`src/rtl/n0prime_param.sv`:
```
// n0prime_param: bit-serial Montgomery constant generator, qinv = n^-1 and n0prime = -n^-1 mod 2^WORD.
// Define N0PRIME_SELFCHECK_EN to add a CHECK state that verifies nl*qinv == 1 and drives chk_ok.
`default_nettype none

module n0prime_param #(
  parameter int NWIDTH = 1025,
  parameter int WORD   = 32
) (
  input  logic              clk,
  input  logic              reset,
  input  logic              start,
  input  logic [NWIDTH-1:0] n,
  output logic              busy,
  output logic              done,
  output logic [WORD-1:0]   qinv,
  output logic [WORD-1:0]   n0prime,
  output logic              err_even
`ifdef N0PRIME_SELFCHECK_EN
  ,
  output logic              chk_ok
`endif
);

  localparam int IW = $clog2(WORD);
  localparam logic [IW-1:0] LAST = IW'(WORD - 1);

  typedef enum logic [1:0] {IDLE, CALC, FINAL, CHECK} state_t;

  state_t          state;
  logic [WORD-1:0] nl;
  logic [WORD-1:0] y;
  logic [WORD-1:0] prod;
  logic [IW-1:0]   i;
  logic            err;

  // Only the low word of n matters; the rest is intentionally ignored.
  generate
    if (NWIDTH > WORD) begin : g_unused_hi
      logic unused_hi;
      assign unused_hi = ^n[NWIDTH-1:WORD];
    end
  endgenerate

  assign prod = nl * y;
  assign busy = (state != IDLE);

`ifdef N0PRIME_SELFCHECK_EN
  logic [WORD-1:0] chk_prod;
  assign chk_prod = nl * qinv;
`endif

  always_ff @(posedge clk or posedge reset) begin
    if (reset) begin
      state    <= IDLE;
      nl       <= '0;
      y        <= '0;
      i        <= '0;
      err      <= 1'b0;
      done     <= 1'b0;
      qinv     <= '0;
      n0prime  <= '0;
      err_even <= 1'b0;
`ifdef N0PRIME_SELFCHECK_EN
      chk_ok   <= 1'b0;
`endif
    end else begin
      done <= 1'b0;
      case (state)
        IDLE: begin
          if (start) begin
            nl    <= n[WORD-1:0];
            y     <= WORD'(1);
            i     <= IW'(1);
            err   <= ~n[0];
            state <= n[0] ? CALC : FINAL;
          end
        end
        CALC: begin
          // Bit i of n*y being set means y is wrong at bit i; flipping it fixes that bit.
          if (prod[i]) y[i] <= 1'b1;
          i <= i + IW'(1);
          if (i == LAST) state <= FINAL;
        end
        FINAL: begin
          qinv     <= err ? '0 : y;
          n0prime  <= err ? '0 : (~y + WORD'(1));
          err_even <= err;
`ifdef N0PRIME_SELFCHECK_EN
          state    <= CHECK;
`else
          done     <= 1'b1;
          state    <= IDLE;
`endif
        end
`ifdef N0PRIME_SELFCHECK_EN
        CHECK: begin
          chk_ok <= (chk_prod == WORD'(1)) || err;
          done   <= 1'b1;
          state  <= IDLE;
        end
`endif
        default: state <= IDLE;
      endcase
    end
  end

endmodule

`default_nettype wire
```
`config.mk`:
```
export PLATFORM = asap7
export DESIGN_NAME = n0prime_param
export DESIGN_NICKNAME = d
export VERILOG_FILES = /design/src/rtl/n0prime_param.sv
export SDC_FILE = /design/constraint.sdc
export NUM_CORES = 2
export LEC_CHECK = 0
export BUFFER_PORTS_ARGS = -buffer_cell BUFx4_ASAP7_75t_R
export CAP_MARGIN = 20
export CELL_PAD_IN_SITES_DETAIL_PLACEMENT = 0
export CELL_PAD_IN_SITES_GLOBAL_PLACEMENT = 1
export CORE_AREA = 2 2 35.1 35.3
export CORNER = TC
export DETAILED_ROUTE_END_ITERATION = 8
export DIE_AREA = 0 0 37.1 37.3
export GPL_TIMING_DRIVEN = 0
export MAX_ROUTING_LAYER = M5
export PLACE_DENSITY_LB_ADDON = 0.25
export SYNTH_ARGS = -nofsm -noshare
export SYNTH_HDL_FRONTEND = slang
export SYNTH_SLANG_ARGS = --single-unit
```
`constraint.sdc`:
```
# times in ps, capacitances in fF
create_clock -name clk -period 3560 [get_ports clk]
set_input_delay 712 -clock clk [delete_from_list [all_inputs] [get_ports clk]]
set_output_delay 712 -clock clk [all_outputs]
set_load 1 [all_outputs]
```
# ---- After elaboration in Yosys (flattened, before gate mapping)
# Cells that the tools add are included.
# Widths: inputs -> output; s select.
dict set report totals {
  latch_bits 0
  ff_bits 138
  mem_bits_rw 0
  out_inout_bits 67
  input_bits 1028
  mem_bits_ro 0
  n_memories 0
}
dict set report op_classes {
  order_cmp 2
  div 0
  eq_ne 6
  shift 0
  bitwise 3
  mux 16
  add_sub_neg 2
  multipliers 1
  reduce_logical 8
}
# op n
set ops {}
lappend ops {{$mux 32} 4}
lappend ops {{$pmux 32 s2} 1}
lappend ops {{$add 32x1->32 const B} 1}
lappend ops {{$mul 32x32->32} 1}
lappend ops {{$not 32->32} 1}
lappend ops {{$or 32x32->32} 1}
lappend ops {{$pmux 5 s2} 1}
lappend ops {{$lt 5x6->1 const B} 1}
lappend ops {{$mux 2} 3}
lappend ops {{$ne 2x2->1 const B} 3}
lappend ops {{$reduce_and 2->1} 3}
lappend ops {{$add 5x1->5 const B} 1}
lappend ops {{$bmux 1 s5} 1}
lappend ops {{$demux 1 s5} 1}
lappend ops {{$eq 5x5->1 const B} 1}
lappend ops {{$ge 5x1->1 const B} 1}
lappend ops {{$mux 5} 1}
lappend ops {{$pmux 2 s2} 1}
lappend ops {{$reduce_bool 2->1} 2}
lappend ops {{$mux 1} 3}
lappend ops {{$reduce_and 3->1} 1}
lappend ops {{$eq 2x1->1 const B} 1}
lappend ops {{$eq 2x2->1 const B} 1}
lappend ops {{$logic_not 2->1} 1}
lappend ops {{other kinds (2)} 2}

# ---- Longest topological paths before layout
dict set report logic_depth {
  word_depth 7
  mapped_depth 36
  mapped_depth_nobuf 32
}

# ---- Worst setup path before layout
# Ideal clock, no wire load.
dict set report synth_timing {
  path_kind {register to register}
  start {register nl[2]}
  end {register y[31]}
  arrival_time_ps 1167.7
  setup_ps 28.5
  period_less_slack_ps 1196.2
  n_path_buf 4
  slack_ps 2363.8
  stages_incl_launch_ff 35
  path_cell_list {DFFASRHQNx1 -> BUFx2 -> BUFx2 -> BUFx2 -> BUFx2 -> NOR2x1 -> FAx1 -> INVx1 -> FAx1 -> INVx1 -> FAx1 -> INVx1 -> FAx1 -> XOR2x2 -> AND3x1 -> NOR2x1 -> FAx1 -> INVx1 -> FAx1 -> AOI22x1 -> AO32x1 -> AO21x1 -> AO21x1 -> AO21x1 -> AO221x1 -> NAND2x1 -> MAJx2 -> MAJx2 -> INVx1 -> OR3x1 -> OA21x2 -> AO32x1 -> OA31x2 -> OR4x1 -> AOI21x1}
}
dict set report synth_between {
  elab_chain_cells 5
}
# item line_no
set synth_lines {}
lappend synth_lines {{start: declaration} 30} ;# logic [WORD-1:0] nl;
lappend synth_lines {{start signal: assignment} 71} ;# nl <= n[WORD-1:0];
lappend synth_lines {{$mul 32x32->32} 44} ;# assign prod = nl * y;
lappend synth_lines {{$bmux 1 s5} 80} ;# if (prod[i]) y[i] <= 1'b1;
lappend synth_lines {{$mux 1 (implied by the code)} 80}
lappend synth_lines {{$ne 2x2->1 (no line)} --}
lappend synth_lines {{$reduce_and 3->1 (no line)} --}
lappend synth_lines {{end signal: assignment} 56} ;# y <= '0;
lappend synth_lines {{end signal: assignment} 72} ;# y <= WORD'(1);
lappend synth_lines {{end signal: indexed assignment} 80}
lappend synth_lines {{end: declaration} 31} ;# logic [WORD-1:0] y;
# Every way passes these cells. The select of a mux whose other input is x is not followed.
# A chain may end at the register's enable or synchronous reset.

# ---- Worst setup path after layout
# Same ends and word-level chain as after synthesis.

==> reports/results.ini <==
[worst_setup_path]
critical_path_class = reg2reg
start_kind = flip-flop
r2r_slack_ps = 2167
worstRegToRegCells = 31
cpMostUsedCell = FAx1
worstReg2RegEnd = y[31]
critPathLaunch = nl[2]
cp.required_ps = 3625
slowest_stage = FAx1
critPathMaxStageDelay_ps = 121
crit_end = y[31]
cp_max_fo = 10
arrival_ps = 1459
cp-end-kind = flip-flop
r2r-start = nl[2]

[sta]
relSlewSlack = 0.413
setup_viol = 0
finalSetupTns_ps = 0
drv_slew = 0
period_minus_slack_ps = 1393
finalClockSkew_ps = 14.6
rsz0062_at_grt = false
worst_pin_slew_ps = 188
max_clock_freq_ghz = 0.718
hold_viol = 0
period_share = 0.391

[clock_tree]
cts_sinks = 137
clock_path_buffers = 2
hold_buffers = 0
cts-resized-gates = 0
cts_buffers = 17
cts_tree = done
clk_latency_ps = 92
root_buffer = BUFx8
cts_setup_buffers = 0
htreeDepth = 4
clkTransAtPathRegs_ps = 14

[synth]
synth_comb_area_leader = adder cells
netlist_area_um2 = 332
ys_seq_elements = 137
synth_seq_area_share = 0.156
synth-adder-area-share = 0.254
ys.warnings.count = 1
netlist-cell-type-count = 41
synthMostInstantiatedCell = INVx1
syn_inst = 2876
synth_compound_area_frac = 0.0966
synthXorXnorAreaFrac = 0.121
avgSynthCellArea_um2 = 0.115
synthArstFlopShare = 1.00
synth_top_area_frac = 0.240
yosys_most_used_dff = DFFASRHQNx1
synth-simple-area-share = 0.235
synth_area_leader_cell = FAx1
yosys-top-cells-count = 725 x INVx1, 514 x NOR2x1, 390 x FAx1
netlist_top_cells_area = FAx1 24%, DFFASRHQNx1 16%, NOR2x1 14%

[placement]
dp_hpwl_mm = 8.56
routabilityCongestion = 0.673
io_buffers = 101

[finish]
antenna_cells = 0
area_growth_pct = 10.2
nets = 4552
seq_area_um2 = 51.9
num-fill-cells = 5631
multi_input_area_um2 = 235
drive_gt1_frac = 0.271

[floorplan]
io_pins = 1095
initial_core_util = 0.305
rows = 122
die_h_um = 37.3
core_um2 = 1090
fp.dieArea_um2 = 1380
die_w_um = 37.1

[grt]
grt_overflow_total = 0
grt_max_degree = 53
grtUsageTotal = 0.117
first_global_vias = 21400
grt_pass1_wl_mm = 14.7

[detailed_routing]
vias = 23800
drc = 0
avgRoutedWirePerCell_um = 3.00
wirelength_mm = 10.4
drt_iter0_markers = 554
dr.pass1.iters = 4
via_per_inst = 6.89
drtAntennaViolNets = 0

[run_status]
outcome = completed

[min_path]
hold_class = reg2reg

[flow_run]
maxCapViolCount = 0

==> state kept, by name, summed over array words and instances (netlist names) <==
signal / cells
nl: 32
qinv: 32
y: 32
n0prime: 31
i: 5
state: 2
done: 1
err: 1
err_even: 1
==> kinds of logic (layout without fill, tap and decap cells) <==
group | after synthesis | after routing
compound gates | 270 | 270
simple gates | 883 | 883
buf+inv | 907 | 1042
other cells | 1 | 137
flops | 137 | 137
fa+ha+maj | 427 | 427
xor+xnor | 251 | 251
==> worst max-delay path, delay by kind of cell, from the launching register on <==
kind	cells	cell delay, ps
AOI/OAI and AO/OA	11	368
xor gates and xnor gates	2	75
adders and majority gates	5	342
buffers and inverters	7	283
DFF	1	73
and+or+nand+nor	6	197
==> cell usage in the layout, fill, tap and decap left out, types with 3 or more instances in the layout <==
cell type,netlist,final
AND4x1,4,4
TIEHIx1,1,137
BUFx2,177,177
INVx1,725,724
OR2x2,96,96
AND2x2,59,59
XNOR2x2,175,175
BUFx4,0,101
AND5x1,4,4
AO22x1,3,3
OR3x1,80,80
AOI211x1,3,3
AO32x1,4,4
OA31x2,5,5
OAI22x1,33,33
XOR2x2,75,75
OR4x1,12,12
OAI21x1,39,39
AO21x1,48,48
AO31x2,5,5
BUFx16f,0,16
AOI21x1,36,36
AO221x1,7,7
NOR3x1,3,3
CKINVDCx6p67,0,3
NOR2x1,514,514
OA211x2,12,12
AOI221x1,3,3
DFFASRHQNx1,137,137
NAND2x1,72,72
AND3x1,35,35
MAJx2,37,37
OA21x2,67,67
INVx6,0,4
FAx1,390,390
BUFx6f,4,4
==> worst min path at each step <==
| stage | from | endpoint | slack (ps) | cells after the start |
|---|---|---|---|---|
| 6_report | qinv[19] | qinv[19] | 56 | 1 |
| 5_1_grt | qinv[28] | qinv[28] | 57 | 1 |
| 4_1_cts | qinv[19] | qinv[19] | 56 | 1 |
| 3_5_place_dp | qinv[19] | qinv[19] | 56 | 1 |
| 3_3_place_gp | qinv[19] | qinv[19] | 56 | 1 |
| 2_1_floorplan | qinv[1] | qinv[1] | 55 | 1 |
==> per-layer routing <==
layer	part of all wire	wire, um	track usage	vias to the layer above
M4	0.096	998	0.0293	64
M3	0.46	4820	0.172	1228
M1	-	-	-	7910
M2	0.43	4480	0.230	14600
M7	0	0	-	-
M5	0.0067	69	0.00752	0
M6	0	0	-	0
==> final cells by class <==
type / count / area share
flip-flops and latches: 137 / 0.142
clock buffers: 18 / 0.0150
well taps: 306 / 0.0244
tie cells: 137 / 0.0164
repair buffers: 103 / 0.0305
clock inverters: 14 / 0.00661
multi-input cells: 1831 / 0.641
inverters: 725 / 0.0867
plain buffers: 182 / 0.0371
==> metrics by stage <==
stage	setup slack [ps]	cell area, um2	utilization	hold WS [ps]	std cells
2_1_floorplan	2364	338	-	54.8	3012
3_3_place_gp	2175	357	0.328	56.2	3419
3_5_place_dp	2179	358	0.329	56.4	3421
4_1_cts	2173	366	0.336	56.0	3453
5_1_grt	2124	366	0.336	57.3	3453
6_report	2167	366	0.336	55.5	3453
Power is not shown: default switching activity piles up to over one toggle a cycle in this logic, so the estimate is an artifact.
